File: src/rtl/coin_acceptor.sv
// coin_acceptor: debounced quarter/dollar sensors, coin FIFO, spaced pulse replay.
// Define COIN_TALLY_EN to add the saturating tally_q/tally_d accepted-coin counters.
module coin_acceptor #(
    parameter int DEBOUNCE_CYC = 4,
    parameter int FIFO_DEPTH   = 4,
    parameter int PULSE_HI     = 2,
    parameter int PULSE_GAP    = 2
) (
    input  logic                        clk,
    input  logic                        rst_n,
    input  logic                        coin_q_raw,
    input  logic                        coin_d_raw,
    output logic                        coin1,
    output logic                        coin2,
    output logic                        reject,
    output logic                        busy,
`ifdef COIN_TALLY_EN
    output logic [7:0]                  tally_q,
    output logic [7:0]                  tally_d,
`endif
    output logic [$clog2(FIFO_DEPTH):0] fifo_level
);

    localparam int CW   = $clog2(DEBOUNCE_CYC + 1);
    localparam int AW   = $clog2(FIFO_DEPTH);
    localparam int LW   = AW + 1;
    localparam int PMAX = (PULSE_HI > PULSE_GAP) ? PULSE_HI : PULSE_GAP;
    localparam int PW   = $clog2(PMAX + 1);

    typedef enum logic [1:0] {
        IDLE = 2'd0,
        HIGH = 2'd1,
        GAP  = 2'd2
    } state_t;

    // ---------------------------------------------------------------
    // Input stage: bit 0 = quarter sensor, bit 1 = dollar sensor
    // ---------------------------------------------------------------
    logic [1:0]    raw;
    logic [1:0]    s1_q;
    logic [1:0]    s2_q;
    logic [1:0]    lvl_q;
    logic [1:0]    lvl_d;
    logic [1:0]    ev_q;
    logic [1:0]    ev_d;
    logic [CW-1:0] dbc_q [2];
    logic [CW-1:0] dbc_d [2];

    assign raw = {coin_d_raw, coin_q_raw};

    // Debounce: count cycles the synced value disagrees with the accepted level
    always_comb begin
        lvl_d = lvl_q;
        ev_d  = '0;
        for (int i = 0; i < 2; i++) begin
            dbc_d[i] = '0;
            if (s2_q[i] != lvl_q[i]) begin
                if (dbc_q[i] == CW'(DEBOUNCE_CYC - 1)) begin
                    lvl_d[i] = s2_q[i];
                    ev_d[i]  = s2_q[i];
                end else begin
                    dbc_d[i] = dbc_q[i] + CW'(1);
                end
            end
        end
    end

    // Two-flop synchronisers, debounced levels and registered coin events
    always_ff @(posedge clk or negedge rst_n) begin
        if (!rst_n) begin
            s1_q  <= '0;
            s2_q  <= '0;
            lvl_q <= '0;
            ev_q  <= '0;
            for (int i = 0; i < 2; i++) begin
                dbc_q[i] <= '0;
            end
        end else begin
            s1_q  <= raw;
            s2_q  <= s1_q;
            lvl_q <= lvl_d;
            ev_q  <= ev_d;
            for (int i = 0; i < 2; i++) begin
                dbc_q[i] <= dbc_d[i];
            end
        end
    end

    // ---------------------------------------------------------------
    // Coin FIFO: 1-bit entries, 0 = quarter, 1 = dollar
    // ---------------------------------------------------------------
    logic [FIFO_DEPTH-1:0] mem_q;
    logic [FIFO_DEPTH-1:0] mem_d;
    logic [LW-1:0]         wptr_q;
    logic [LW-1:0]         wptr_d;
    logic [LW-1:0]         wptr2;
    logic [LW-1:0]         rptr_q;
    logic [LW-1:0]         rptr_d;
    logic [LW-1:0]         level;
    logic [LW-1:0]         occ;
    logic [LW-1:0]         free;
    logic                  pop;
    logic                  acc_q;
    logic                  acc_d;
    logic                  drop;
    logic                  reject_q;

    assign level = wptr_q - rptr_q;

    // Push up to two events, quarter first; a same-cycle pop frees a slot
    always_comb begin
        occ   = level - LW'(pop);
        free  = LW'(FIFO_DEPTH) - occ;
        acc_q = ev_q[0] && (free != '0);
        acc_d = ev_q[1] && (free > (acc_q ? LW'(1) : LW'(0)));
        drop  = (ev_q[0] && !acc_q) || (ev_q[1] && !acc_d);
        wptr2 = wptr_q + LW'(acc_q);
        mem_d = mem_q;
        if (acc_q) begin
            mem_d[wptr_q[AW-1:0]] = 1'b0;
        end
        if (acc_d) begin
            mem_d[wptr2[AW-1:0]] = 1'b1;
        end
        wptr_d = wptr2 + LW'(acc_d);
        rptr_d = rptr_q + LW'(pop);
    end

    // FIFO storage, pointers and the one-cycle reject flag
    always_ff @(posedge clk or negedge rst_n) begin
        if (!rst_n) begin
            mem_q    <= '0;
            wptr_q   <= '0;
            rptr_q   <= '0;
            reject_q <= 1'b0;
        end else begin
            mem_q    <= mem_d;
            wptr_q   <= wptr_d;
            rptr_q   <= rptr_d;
            reject_q <= drop;
        end
    end

    // ---------------------------------------------------------------
    // Output pulse FSM
    // ---------------------------------------------------------------
    state_t        state_q;
    state_t        state_d;
    logic [PW-1:0] pcnt_q;
    logic [PW-1:0] pcnt_d;
    logic          typ_q;
    logic          typ_d;

    // Next state: pop in IDLE, hold HIGH then GAP for their cycle counts
    always_comb begin
        state_d = state_q;
        pcnt_d  = pcnt_q;
        typ_d   = typ_q;
        pop     = 1'b0;
        unique case (state_q)
            IDLE: begin
                if (level != '0) begin
                    pop     = 1'b1;
                    typ_d   = mem_q[rptr_q[AW-1:0]];
                    pcnt_d  = '0;
                    state_d = HIGH;
                end
            end
            HIGH: begin
                if (pcnt_q == PW'(PULSE_HI - 1)) begin
                    pcnt_d  = '0;
                    state_d = GAP;
                end else begin
                    pcnt_d = pcnt_q + PW'(1);
                end
            end
            GAP: begin
                if (pcnt_q == PW'(PULSE_GAP - 1)) begin
                    pcnt_d  = '0;
                    state_d = IDLE;
                end else begin
                    pcnt_d = pcnt_q + PW'(1);
                end
            end
            default: begin
                state_d = IDLE;
                pcnt_d  = '0;
            end
        endcase
    end

    // FSM state, phase counter and latched coin type
    always_ff @(posedge clk or negedge rst_n) begin
        if (!rst_n) begin
            state_q <= IDLE;
            pcnt_q  <= '0;
            typ_q   <= 1'b0;
        end else begin
            state_q <= state_d;
            pcnt_q  <= pcnt_d;
            typ_q   <= typ_d;
        end
    end

    assign coin1      = (state_q == HIGH) && !typ_q;
    assign coin2      = (state_q == HIGH) && typ_q;
    assign reject     = reject_q;
    assign busy       = (level != '0) || (state_q != IDLE);
    assign fifo_level = level;

`ifdef COIN_TALLY_EN
    logic [7:0] tq_q;
    logic [7:0] td_q;

    // Saturating counts of coins actually accepted into the FIFO
    always_ff @(posedge clk or negedge rst_n) begin
        if (!rst_n) begin
            tq_q <= '0;
            td_q <= '0;
        end else begin
            if (acc_q && (tq_q != 8'hFF)) begin
                tq_q <= tq_q + 8'd1;
            end
            if (acc_d && (td_q != 8'hFF)) begin
                td_q <= td_q + 8'd1;
            end
        end
    end

    assign tally_q = tq_q;
    assign tally_d = td_q;
`endif

endmodule

File: config.mk
export PLATFORM = ihp-sg13g2
export DESIGN_NAME = coin_acceptor
export DESIGN_NICKNAME = d
export VERILOG_FILES = /design/src/rtl/coin_acceptor.sv
export SDC_FILE = /design/constraint.sdc
export NUM_CORES = 1
export LEC_CHECK = 0
export ABC_CLOCK_PERIOD_IN_PS = 2970
export BUFFER_PORTS_ARGS = -buffer_cell sg13g2_buf_2
export CELL_PAD_IN_SITES_DETAIL_PLACEMENT = 0
export CELL_PAD_IN_SITES_GLOBAL_PLACEMENT = 1
export CORE_MARGIN = 20
export CORE_UTILIZATION = 45
export DETAILED_ROUTE_END_ITERATION = 7
export PLACE_DENSITY_LB_ADDON = 0.1
export SYNTH_ARGS = -nofsm -noshare
export SYNTH_HDL_FRONTEND = slang
export SYNTH_SLANG_ARGS = --single-unit
File: constraint.sdc
create_clock -name clk -period 2.97 [get_ports clk]
set_input_delay 0.4455 -clock clk [delete_from_list [all_inputs] [get_ports clk]]
set_output_delay 0.4455 -clock clk [all_outputs]
set_load 0.03 [all_outputs]
[Word level (Yosys, flattened, before mapping)]
Cells that the tools add are included.
Storage, ports and cells
  output and inout port bits: 7
  register bits: 30
Cells by class
  bitwise logic cells: 3
  add/subtract/negate cells: 9
  eq/ne operators: 10
  multiplexer cells: 26
  reduce and logical (&&, ||, !) cells: 22
  order comparisons: 6
Operators with widths (number)
  $mux 3: 4
  $mux 1: 10
  $mux 2: 5
  $add 3x1->3: 3
  $lt 2x3->1 const B: 3
  $logic_and 1x1->1: 8
  $mux 4: 2
  $add 3x1->3 const B: 2
  $eq 3x2->1 const B: 2
  $ne 2x2->1 const B: 3
  $pmux 2 s3: 1
  $reduce_and 2->1: 3
  $reduce_bool 3->1: 2
  $and 4x4->4: 1
  $demux 1 s2: 2
  $eq 2x1->1 const B: 2
  $ge 2x1->1 const B: 2
  $not 4->4: 1
  $or 4x4->4: 1
  $pmux 2 s2: 1
  $gt 3x1->1: 1
  $logic_not 1->1: 3
  $reduce_and 3->1: 1
  $sub 3x1->3: 1
  other kinds (10): 12

[Depth between registers and ports, before layout]
Gate-level depths: netlist of run 1.
  depth after elaboration: 15
  gate-level depth with buffers: 7
  mapped depth without buffers: 6

[Worst setup path before layout of run 1]
Ideal clock, no wire load.
  kind: flip-flop to output port
  start point: register rptr_q[1]
  end point: output port busy
  path buffers: 1
  arrival: 0.797 ns
  cell stages (with the launch flop): 5
  setup slack: 1.727 ns
  data required time: 2.525 ns
  cell sequence: dfrbpq_1 > buf_8 > xnor2_1 > and4_2 > nand2_1
Between the ends
  cells in the longest elaborated chain, start to end: 3
Ends and longest elaborated chain
  from (decl): line 97  | logic [LW-1:0] rptr_q;
  from (signal assigned): line 139  | rptr_q <= rptr_d;
  $sub 3x3->3: line 108  | assign level = wptr_q - rptr_q;
  $reduce_bool 3->1: line 208  | assign busy = (level != '0) || (state_q != IDLE);
  $logic_or 1x1->1: line 208
  to (decl): line 16  | output logic busy,
No other way between the ends.

[Worst setup path after layout of run 1]
  start point: register rptr_q[0]
  end point: output port busy
The elaborated chain is that of the path after synthesis.

==> flow_summary.toml, run 1 <==
[global_routing]
grt.overflow.total = 0
grt_pass1_vias = 1125
antenna_found_initial = 0
grt_pass1_wl_mm = 6.804
grt_max_degree = 9
grt_usage_pct = 4.556

[route]
drtPass1Iterations = 4
avgViaCountPerCell = 6.313
ant_nets = 0
wl_per_cell_um = 22.99
drtIter0Drc = 86
routed_wl_mm = 4.115
drc_errors = 0
vias = 1130

[run_status]
outcome = "completed"

[floorplanning]
ios = 11
core_area_um2 = 5915
start_util_pct = 46.93
tapCellCount = 0
die_height_um = 118.5
die_area_um2 = 14050
fp-row-count = 20
dieWidth_um = 118.5

[timing]
slew_viol_final = 0
tightest_slew_ps = 308.8
post-route-min-period_ps = 1639
fmax_mhz = 610.1
drv_fanout = 0
fin_ws_ps = 1331
fin_setup_tns_ps = 0
hold_violations = 0
max-slew-margin-rel_pct = 87.68
setup-violations-final = 0
final.period_utilization_pct = 55.19
clock_skew_ps = 3.654
rsz0062_at_grt = "no"

[clock_network]
clk_pin_slew_worst_paths_ps = 40
h-tree-depth = 3
cts_tree = "built"
clk-insertion-delay-late_ps = 220
cts-hold-fix-buffers = 0
cts_resized = 0
cts_setup_buffers = 0
numCtsBuffers = 9
ctsRootBufferMaster = "buf_4"
cts.sinks = 30
ctsLongestPathBuffers = 2

[worst_setup_path]
critical_path.cell_chain = "buf_1 -> nand2b_1 -> and4_2 -> nand2_1 -> buf_2"
r2r_slack_ps = 1530
worstSetupStartpointType = "flop"
crit_buf_inv = 2
worstPathRequired_ps = 2520
worstSetupEndpointType = "output port"
slowest_stage = "and4_2"
crit_family = "simple AND/OR/NAND/NOR gates"
cp_max_fo = 6
slowest_delay_ps = 240
worstSetupPathType = "flop to output port"
cp.arrival_ps = 1190

[yosys]
syn-num-nets = 160
ys_seq_area_share_pct = 52.94
yosysUniqueCellTypes = 26
ys_warn_count = 1
ys_ff_latch = 30
synthFlopType = "dfrbpq_1"
netlist_instances = 156
avgSynthCellArea_um2 = 17.80
syn_area_um2 = 2776

[placed_design]
gp_congestion = 0.4732
dp_hpwl_mm = 3.042
dp_slack_ps = 1557
portBuffers = 10

[final_layout]
insertedDiodeCount = 0
layout-drive-gt1-share_pct = 11.73
final_util_pct = 49.97
layout.cells.most_common = "dfrbpq_1"
final_nets = 183
final_cell_mix = "dfrbpq_1, nor2_1, o21ai_1, nand2_1, xnor2_1"
syn2layout_area_growth_pct = 6.471

[power]
p_leak_uw = 0.2000
p_per_area_nw_per_um2 = 527.6
ir_drop_v = 0.003127

[job]
drv_cap = 0

[hold_path]
min_path_type = "flop to flop"
through the flow:
step | instance area (um2) | total power (uW) | cells | hold WS (ps)
4_1_cts | 2956 | 1568 | 179 | 196.5
3_5_place_dp | 2814 | 1357 | 168 | 186.6
5_1_grt | 2956 | 1651 | 179 | 198.2
2_1_floorplan | 2776 | 1258 | 156 | 183.6
3_3_place_gp | 2814 | 1357 | 168 | 185.8
6_report | 2956 | 1559 | 179 | 196.1
per-layer routing:
metal   share of wire [%]  routed length (um)  GRT usage (%)
Metal5                  0                   0              0
Metal4                2.2                  89              0
Metal3                 42                1747          6.553
Metal2                 55                2278          12.47
final cells by class:
cell class,instances,area [um2]
Clock buffer,9,130.6
Clock inverter,2,10.89
Fill cell,335,2959
Inverter,8,43.55
Multi-Input combinational cell,113,1159
Sequential cell,30,1470
Timing Repair Buffer,17,141.5
Yosys cell counts (2+ instances only):
cell,instances,area (um2)
nor3_1,5,45.36
a22oi_1,3,32.55
mux2_1,2,36.29
nor4_1,3,32.66
nand3_1,3,27.22
a21o_1,4,50.80
a21oi_1,7,63.50
dfrbpq_1,30,1470
nand2b_1,7,63.50
inv_1,8,43.55
nand3b_1,3,38.10
nor2b_1,3,27.22
o21ai_1,16,145.2
nand2_1,13,94.35
xor2_1,3,43.55
xnor2_1,13,188.7
or2_1,2,18.14
nor2_1,20,145.2
buf_8,4,94.35
logic make-up after synthesis:
| group | Yosys count | synth area share [%] |
|---|---|---|
| flip-flops | 30 | 52.94 |
| AND/OR/NAND/NOR | 62 | 19.15 |
| AO/OA/AOI/OAI | 32 | 11.57 |
| buffers and inverters | 13 | 5.294 |
| XOR/XNOR | 16 | 8.366 |
| multiplexers | 3 | 2.680 |
final timing paths:
check,cells after the start,to,start
max,5,busy,rptr_q[0]$_DFF_PN0_
max in group asynchronous,4,rptr_q[1]$_DFF_PN0_,rst_n
min reg2reg,0,s2_q[0]$_DFF_PN0_,s1_q[0]$_DFF_PN0_
min in group asynchronous,1,dbc_q[2]$_DFF_PN0_,rst_n
min,0,s2_q[0]$_DFF_PN0_,s1_q[0]$_DFF_PN0_
max reg2reg,7,wptr_q[2]$_DFF_PN0_,rptr_q[0]$_DFF_PN0_
power breakdown:
group | switching, uW | internal, uW | total, uW
clock | 93.5 | 112 | 206
sequential | 71.4 | 713 | 785
combinational | 335 | 233 | 569
total | 500 | 1060 | 1560
state kept, by name, summed over array words and instances, names as in the netlist:
| register | cells |
|---|---|
| lvl_q | 2 |
| wptr_q | 3 |
| s2_q | 2 |
| pcnt_q | 2 |
| ev_q | 2 |
| s1_q | 2 |
| mem_q | 4 |
| state_q | 2 |
| rptr_q | 3 |
| reject | 1 |
| dbc_q | 6 |
| typ_q | 1 |
worst register-to-register path: stages (launching register included):
cell      delay [ps]
dfrbpq_1         220
buf_1            140
nand2b_1         180
nor4_1           320
nand3b_1         160
o21ai_1           90
nor2b_1          100
xor2_1           100
Note: power is estimated with default switching activity, not from simulation.
==> inputs of run 2 (changes only) <==
--- a/config.mk
+++ b/config.mk
@@ -5,12 +5,13 @@
 export SDC_FILE = /design/constraint.sdc
 export NUM_CORES = 1
 export LEC_CHECK = 0
-export ABC_CLOCK_PERIOD_IN_PS = 2970
+export ABC_AREA = 1
+export ABC_CLOCK_PERIOD_IN_PS = 1500
 export BUFFER_PORTS_ARGS = -buffer_cell sg13g2_buf_2
 export CELL_PAD_IN_SITES_DETAIL_PLACEMENT = 0
 export CELL_PAD_IN_SITES_GLOBAL_PLACEMENT = 1
 export CORE_MARGIN = 20
-export CORE_UTILIZATION = 45
+export CORE_UTILIZATION = 42
 export DETAILED_ROUTE_END_ITERATION = 7
 export PLACE_DENSITY_LB_ADDON = 0.1
 export SYNTH_ARGS = -nofsm -noshare
==> constraint.sdc (replaced) <==
create_clock -name clk -period 1.5 [get_ports clk]
set_input_delay 0.225 -clock clk [delete_from_list [all_inputs] [get_ports clk]]
set_output_delay 0.225 -clock clk [all_outputs]
set_load 0.03 [all_outputs]
==> run 2 against run 1 <==
Net effect: first-iteration DRC count shrank 35%; utilization increased by 1.6 points; design area grew 3.7%; flip-flop and latch count unchanged; register-to-register slack got worse by 1500 ps; hold slack got worse by 99 ps; synthesized cell count grew 4.5%; critical path type is now flop to flop; highest routed layer unchanged.
==> flow_summary.toml, run 2 <==
[timing]
tightest_slew_ps = 249.3
max-slew-margin-rel_pct = 90.06
rsz0062_at_grt = "yes"
final.period_utilization_pct = 95.81
slew_viol_final = 0
setup-violations-final = 0
post-route-min-period_ps = 1437
clock_skew_ps = 6.360
fmax_mhz = 695.8
drv_fanout = 0
hold_violations = 0

[route]
drc_errors = 0
avgViaCountPerCell = 5.623
wl_per_cell_um = 19.55
drtPass1Iterations = 4
vias = 1164
routed_wl_mm = 4.047
drtIter0Drc = 56
ant_nets = 0

[clock_network]
cts_tree = "built"
clk-insertion-delay-late_ps = 220
cts-hold-fix-buffers = 0
cts.sinks = 30
h-tree-depth = 3
numCtsBuffers = 9
clk_pin_slew_worst_paths_ps = 40
ctsLongestPathBuffers = 2
ctsRootBufferMaster = "buf_4"

[placed_design]
place_area_um2 = 2780
dp_hpwl_mm = 2.976
dp_cells = 180
portBuffers = 10
gp_congestion = 0.4765

[yosys]
synth_area_leaders = "dfrbpq_1, nand2_1, nor2_1"
avgSynthCellArea_um2 = 16.18
ys_ff_latch = 30
synth_most_common_cell = "dfrbpq_1"
syn_area_um2 = 2638
yosysUniqueCellTypes = 22
syn-num-nets = 167
yosysTopAreaCellShare_pct = 55.71
ys_warn_count = 1
netlist_instances = 163
ys_seq_area_share_pct = 55.71
synthFlopType = "dfrbpq_1"
ys_top_cells_by_count = "dfrbpq_1, nand2_1, inv_1, nor2_1, o21ai_1"
synth_top_area_cell = "dfrbpq_1"

[worst_setup_path]
slowest_stage = "dfrbpq_2"
worstSetupEndpointType = "flop"
worstPathRequired_ps = 1600
path_common_cell = "nand2_2"
worstSetupPathType = "flop to flop"
slowest_delay_ps = 240
crit_buf_inv = 2
worstSetupStartpointType = "flop"
cp.arrival_ps = 1530
critical_path.cell_chain = "nand2_2 -> inv_2 -> a21oi_2 -> xnor2_1 -> nor2_2 -> nand2_2 -> nand3_1 -> nand2_2 -> buf_1 -> nand3_1 -> nand2_1"
r2r_slack_ps = 60
cp_max_fo = 7
crit_family = "simple AND/OR/NAND/NOR gates"

[global_routing]
grt_max_degree = 9
antenna_found_initial = 0
grt.overflow.total = 0
grt_usage_pct = 4.249
grt_pass1_wl_mm = 6.487
grt_pass1_vias = 1148

[power]
swShare_pct = 34.30
ir_drop_v = 0.005492
intPower_uw = 2215
pwr-share-comb_pct = 40.1
clockPowerShare_pct = 12.1
p_seq_share_pct = 47.9
p_switching_uw = 1157
p_per_area_nw_per_um2 = 1100
p_leak_uw = 0.1945
power_uw = 3373

[job]
drv_cap = 0

[final_layout]
layout-drive-gt1-share_pct = 24.15
fin_area_um2 = 3066
syn2layout_area_growth_pct = 16.23
reg.largest.list = "dbc_q: 6 flops, mem_q: 4 flops"
largest_register_ffs = 6
final_cells = 207
insertedDiodeCount = 0
regMostFlops = "dbc_q"
final_nets = 211
final_cell_mix = "nand2_1, dfrbpq_1, buf_1, inv_1, nor2_1"
final_util_pct = 51.52
fill_cells = 345

[floorplanning]
dieWidth_um = 119.3
fp-row-count = 20
die_area_um2 = 14220
die_height_um = 119.3
start_util_pct = 44.33
core_area_um2 = 5951
ios = 11
tapCellCount = 0

[run_status]
outcome = "completed"

[hold_path]
min_path_type = "input pin to flop"
==> run 2: changes by cell type after synthesis, sizes merged, moves of 4 or more <==
cell / delta
a21o: -5
buf: -5
inv: +17
nand2: +25
nand2b: -4
xnor2: -6
==> run 2: area by class of cell <==
class / count / area [um2] / area share, %
Inverter: 25 / 161.5 / 5.266
Clock inverter: 2 / 10.89 / 0.3550
Clock buffer: 9 / 130.6 / 4.260
Multi-Input combinational cell: 108 / 1027 / 33.49
Sequential cell: 30 / 1477 / 48.17
Timing Repair Buffer: 33 / 259.5 / 8.462
==> run 2: kinds of logic (layout without fill, tap and decap cells) <==
logic type / after synthesis / in the layout / synth area share [%]
and+or+nand+nor: 77 / 77 / 24.69
xor gates and xnor gates: 11 / 11 / 6.052
DFF: 30 / 30 / 55.71
buffers and inverters: 25 / 69 / 6.052
AOI/OAI and AO/OA: 20 / 20 / 7.497
==> run 2: worst paths after layout <==
path	from	to	depth (start not counted)
setup / recovery	wptr_q[1]$_DFF_PN0_	mem_q[0]$_DFF_PN0_	11
setup reg to reg	wptr_q[1]$_DFF_PN0_	mem_q[0]$_DFF_PN0_	11
hold / removal	coin_q_raw	s1_q[0]$_DFF_PN0_	1
max in group asynchronous	rst_n	mem_q[3]$_DFF_PN0_	2
hold reg to reg	s1_q[0]$_DFF_PN0_	s2_q[0]$_DFF_PN0_	0
min in group asynchronous	rst_n	dbc_q[3]$_DFF_PN0_	1
==> run 2: what timing repair did <==
action,4_1_cts,5_1_grt
pin swaps,0,8
endpoints found under the setup margin,2,8
resized for setup,1,9
setup buffers,2,14
==> run 2: worst register-to-register path, delay by kind of cell (launching register included) <==
family	cells	stage delay [ps]
AND/OR/NAND/NOR	7	690
AO/OA/AOI/OAI	1	70
buffers and inverters	2	130
flip-flops	1	240
XOR/XNOR	1	190
==> run 2: power by group through the flow <==
| stage | clock, uW | sequential, uW | combinational [uW] |
|---|---|---|---|
| after floorplan | 0 | 1590 | 900 |
| after global placement | 0 | 1620 | 1180 |
| after detailed placement | 0 | 1630 | 1190 |
| after CTS | 415 | 1620 | 1200 |
| after global routing | 448 | 1630 | 1510 |
| final | 407 | 1610 | 1350 |
==> run 2: stage by stage <==
step / hold slack (ps) / TNS [ps] / setup WS [ps]
final: 97.42 / 0 / 62.78
after global routing: 73.31 / -338.0 / -72.77
after CTS: 88.90 / 0 / 40.59
after detailed placement: 184.2 / 0 / 9.259
after global placement: 187.3 / 0 / 44.18
after floorplan: 183.6 / 0 / 66.76
==> run 2: routing by layer <==
metal	global-route usage, %	part of all wire, %	wire length [um]	vias to the layer above
Metal1	-	-	-	623
Metal5	0	0	0	-
Metal3	7.163	46	1842	18
Metal4	0	2.4	96	0
Metal2	10.21	52	2109	523
==> inputs of run 3 (changes only) <==
--- a/config.mk
+++ b/config.mk
@@ -14,6 +14,7 @@
 export CORE_UTILIZATION = 42
 export DETAILED_ROUTE_END_ITERATION = 7
 export PLACE_DENSITY_LB_ADDON = 0.1
+export SETUP_SLACK_MARGIN = 0.3
 export SYNTH_ARGS = -nofsm -noshare
 export SYNTH_HDL_FRONTEND = slang
 export SYNTH_SLANG_ARGS = --single-unit
==> run 3 against run 2 <==
Net effect: utilization rose by 3.8 points; sequential share of layout area shrank 3.2 points; largest cell class unchanged; final cell count grew 11%; power increased by 8.4%; clock-buffer cell count grew 4; clock skew hardly changed; fmax increased by 6.0%.
==> flow_summary.toml, run 3 (synthesis gave the netlist of run 2 again) <==
[floorplanning]
dieWidth_um = 119.3
ios = 11
tapCellCount = 0
die_area_um2 = 14220
core_area_um2 = 5951
start_util_pct = 44.33
die_height_um = 119.3
fp-row-count = 20

[route]
drc_errors = 0
avgViaCountPerCell = 5.109
drtIter0Drc = 68
wl_per_cell_um = 18.13
drtPass1Iterations = 4
vias = 1170
ant_nets = 0
routed_wl_mm = 4.152

[worst_setup_path]
critical_path.cell_chain = "buf_2 -> nor2_2 -> o21ai_1 -> nand2_1 -> nand3_1 -> nand3_1 -> nand2_2 -> nand3_1 -> buf_4 -> nand2_2 -> buf_2 -> nand2_2 -> o21ai_1"
cp.arrival_ps = 1450
cp_max_fo = 5
crit_family = "simple AND/OR/NAND/NOR gates"
r2r_slack_ps = 140
crit_buf_inv = 3
slowest_stage = "dfrbpq_2"
worstSetupEndpointType = "flop"
slowest_delay_ps = 240
worstSetupStartpointType = "flop"
worstSetupPathType = "flop to flop"
worstPathRequired_ps = 1590

[clock_network]
h-tree-depth = 3
clk-insertion-delay-late_ps = 220
cts_tree = "built"
ctsRootBufferMaster = "buf_4"
cts.sinks = 30
ctsLongestPathBuffers = 2
clk_pin_slew_worst_paths_ps = 40
cts-hold-fix-buffers = 0
numCtsBuffers = 9

[global_routing]
grt_pass1_vias = 1225
grt_usage_pct = 4.629
grt_pass1_wl_mm = 7.048
antenna_found_initial = 0
grt_max_degree = 9
grt.overflow.total = 0

[final_layout]
largest_register_ffs = 6
layout.cells.most_common = "buf_1"
insertedDiodeCount = 0
final_cell_mix = "buf_1, dfrbpq_1, nand2_1, inv_1, nor2_1"
layout-drive-gt1-share_pct = 28.38
regMostFlops = "dbc_q"
reg.largest.list = "dbc_q: 6 flops, mem_q: 4 flops"
fill_cells = 345
syn2layout_area_growth_pct = 24.90
final_nets = 229

[timing]
slew_viol_final = 0
fin_ws_ps = 144.4
final.period_utilization_pct = 90.37
hold_violations = 0
rsz0062_at_grt = "yes"
max-slew-margin-rel_pct = 90.55
fmax_mhz = 737.7
tightest_slew_ps = 237.1
fin_setup_tns_ps = 0
drv_fanout = 0
post-route-min-period_ps = 1356
clock_skew_ps = 6.414
setup-violations-final = 0

[placed_design]
gp_congestion = 0.4747
dp_hpwl_mm = 2.799
portBuffers = 10
dp_slack_ps = 55.89

[hold_path]
min_path_type = "input pin to flop"

[power]
ir_drop_v = 0.007867
p_leak_uw = 0.1811
p_per_area_nw_per_um2 = 1110

[job]
drv_cap = 0

[run_status]
outcome = "completed"
run 3: cell count changes in the layout (fill, tap and decap cells not counted), sizes merged:
| cell | before | now |
|---|---|---|
| buf | 42 | 64 |
run 3: final timing paths:
| kind | from | end | cells past startpoint |
|---|---|---|---|
| worst max-delay path | wptr_q[1]$_DFF_PN0_ | mem_q[2]$_DFF_PN0_ | 13 |
| min in group asynchronous | rst_n | wptr_q[1]$_DFF_PN0_ | 1 |
| worst max register to register | wptr_q[1]$_DFF_PN0_ | mem_q[2]$_DFF_PN0_ | 13 |
| worst min-delay path | coin_d_raw | s1_q[1]$_DFF_PN0_ | 1 |
| worst min register to register | s1_q[1]$_DFF_PN0_ | s2_q[1]$_DFF_PN0_ | 0 |
| max in group asynchronous | rst_n | rptr_q[0]$_DFF_PN0_ | 2 |
run 3: routing by layer:
layer	wire length (um)	track usage, %	vias to the layer above
Metal5	0	0	-
Metal4	57	0	0
Metal3	1685	6.934	14
Metal2	2409	12.28	494
Metal1	-	-	662
run 3: power by group:
part           switching, uW  internal, uW
clock                    200           253
sequential               135          1480
combinational            895           697
run 3: layout make-up:
class	count	area (um2)	area share, %
clock buffer	13	159.7	4.846
clock inverter	2	10.89	0.3304
inverter	25	166.9	5.066
multi-input combinational	108	1051	31.88
sequential	30	1481	44.93
timing repair buffer	51	426.4	12.94
run 3: repair_timing:
item                                    in CTS  in global routing
pin swaps                                   20                  8
resized for setup                           13                  7
setup buffers                               33                  4
endpoints found under the setup margin      11                 19
run 3: worst reg2reg max path: stages, from the launching register on:
cell      delay [ps]
dfrbpq_2         240
buf_2            110
nor2_2            40
o21ai_1           90
nand2_1           60
nand3_1           60
nand3_1           90
nand2_2           90
nand3_1           90
buf_4            100
nand2_2           60
buf_2             90
nand2_2           40
o21ai_1           70
run 3: metrics by stage:
| stage | total power [uW] | std cells | cell area [um2] | hold WS [ps] | utilization (%) |
|---|---|---|---|---|---|
| after floorplan | 2506 | 163 | 2651 | 183.6 | - |
| after global placement | 2793 | 177 | 2771 | 186.8 | 46.55 |
| after detailed placement | 2809 | 177 | 2771 | 184.2 | 46.55 |
| after CTS | 3591 | 225 | 3244 | 80.71 | 54.51 |
| after global routing | 3903 | 229 | 3295 | 67.26 | 55.37 |
| final | 3656 | 229 | 3295 | 88.92 | 55.37 |
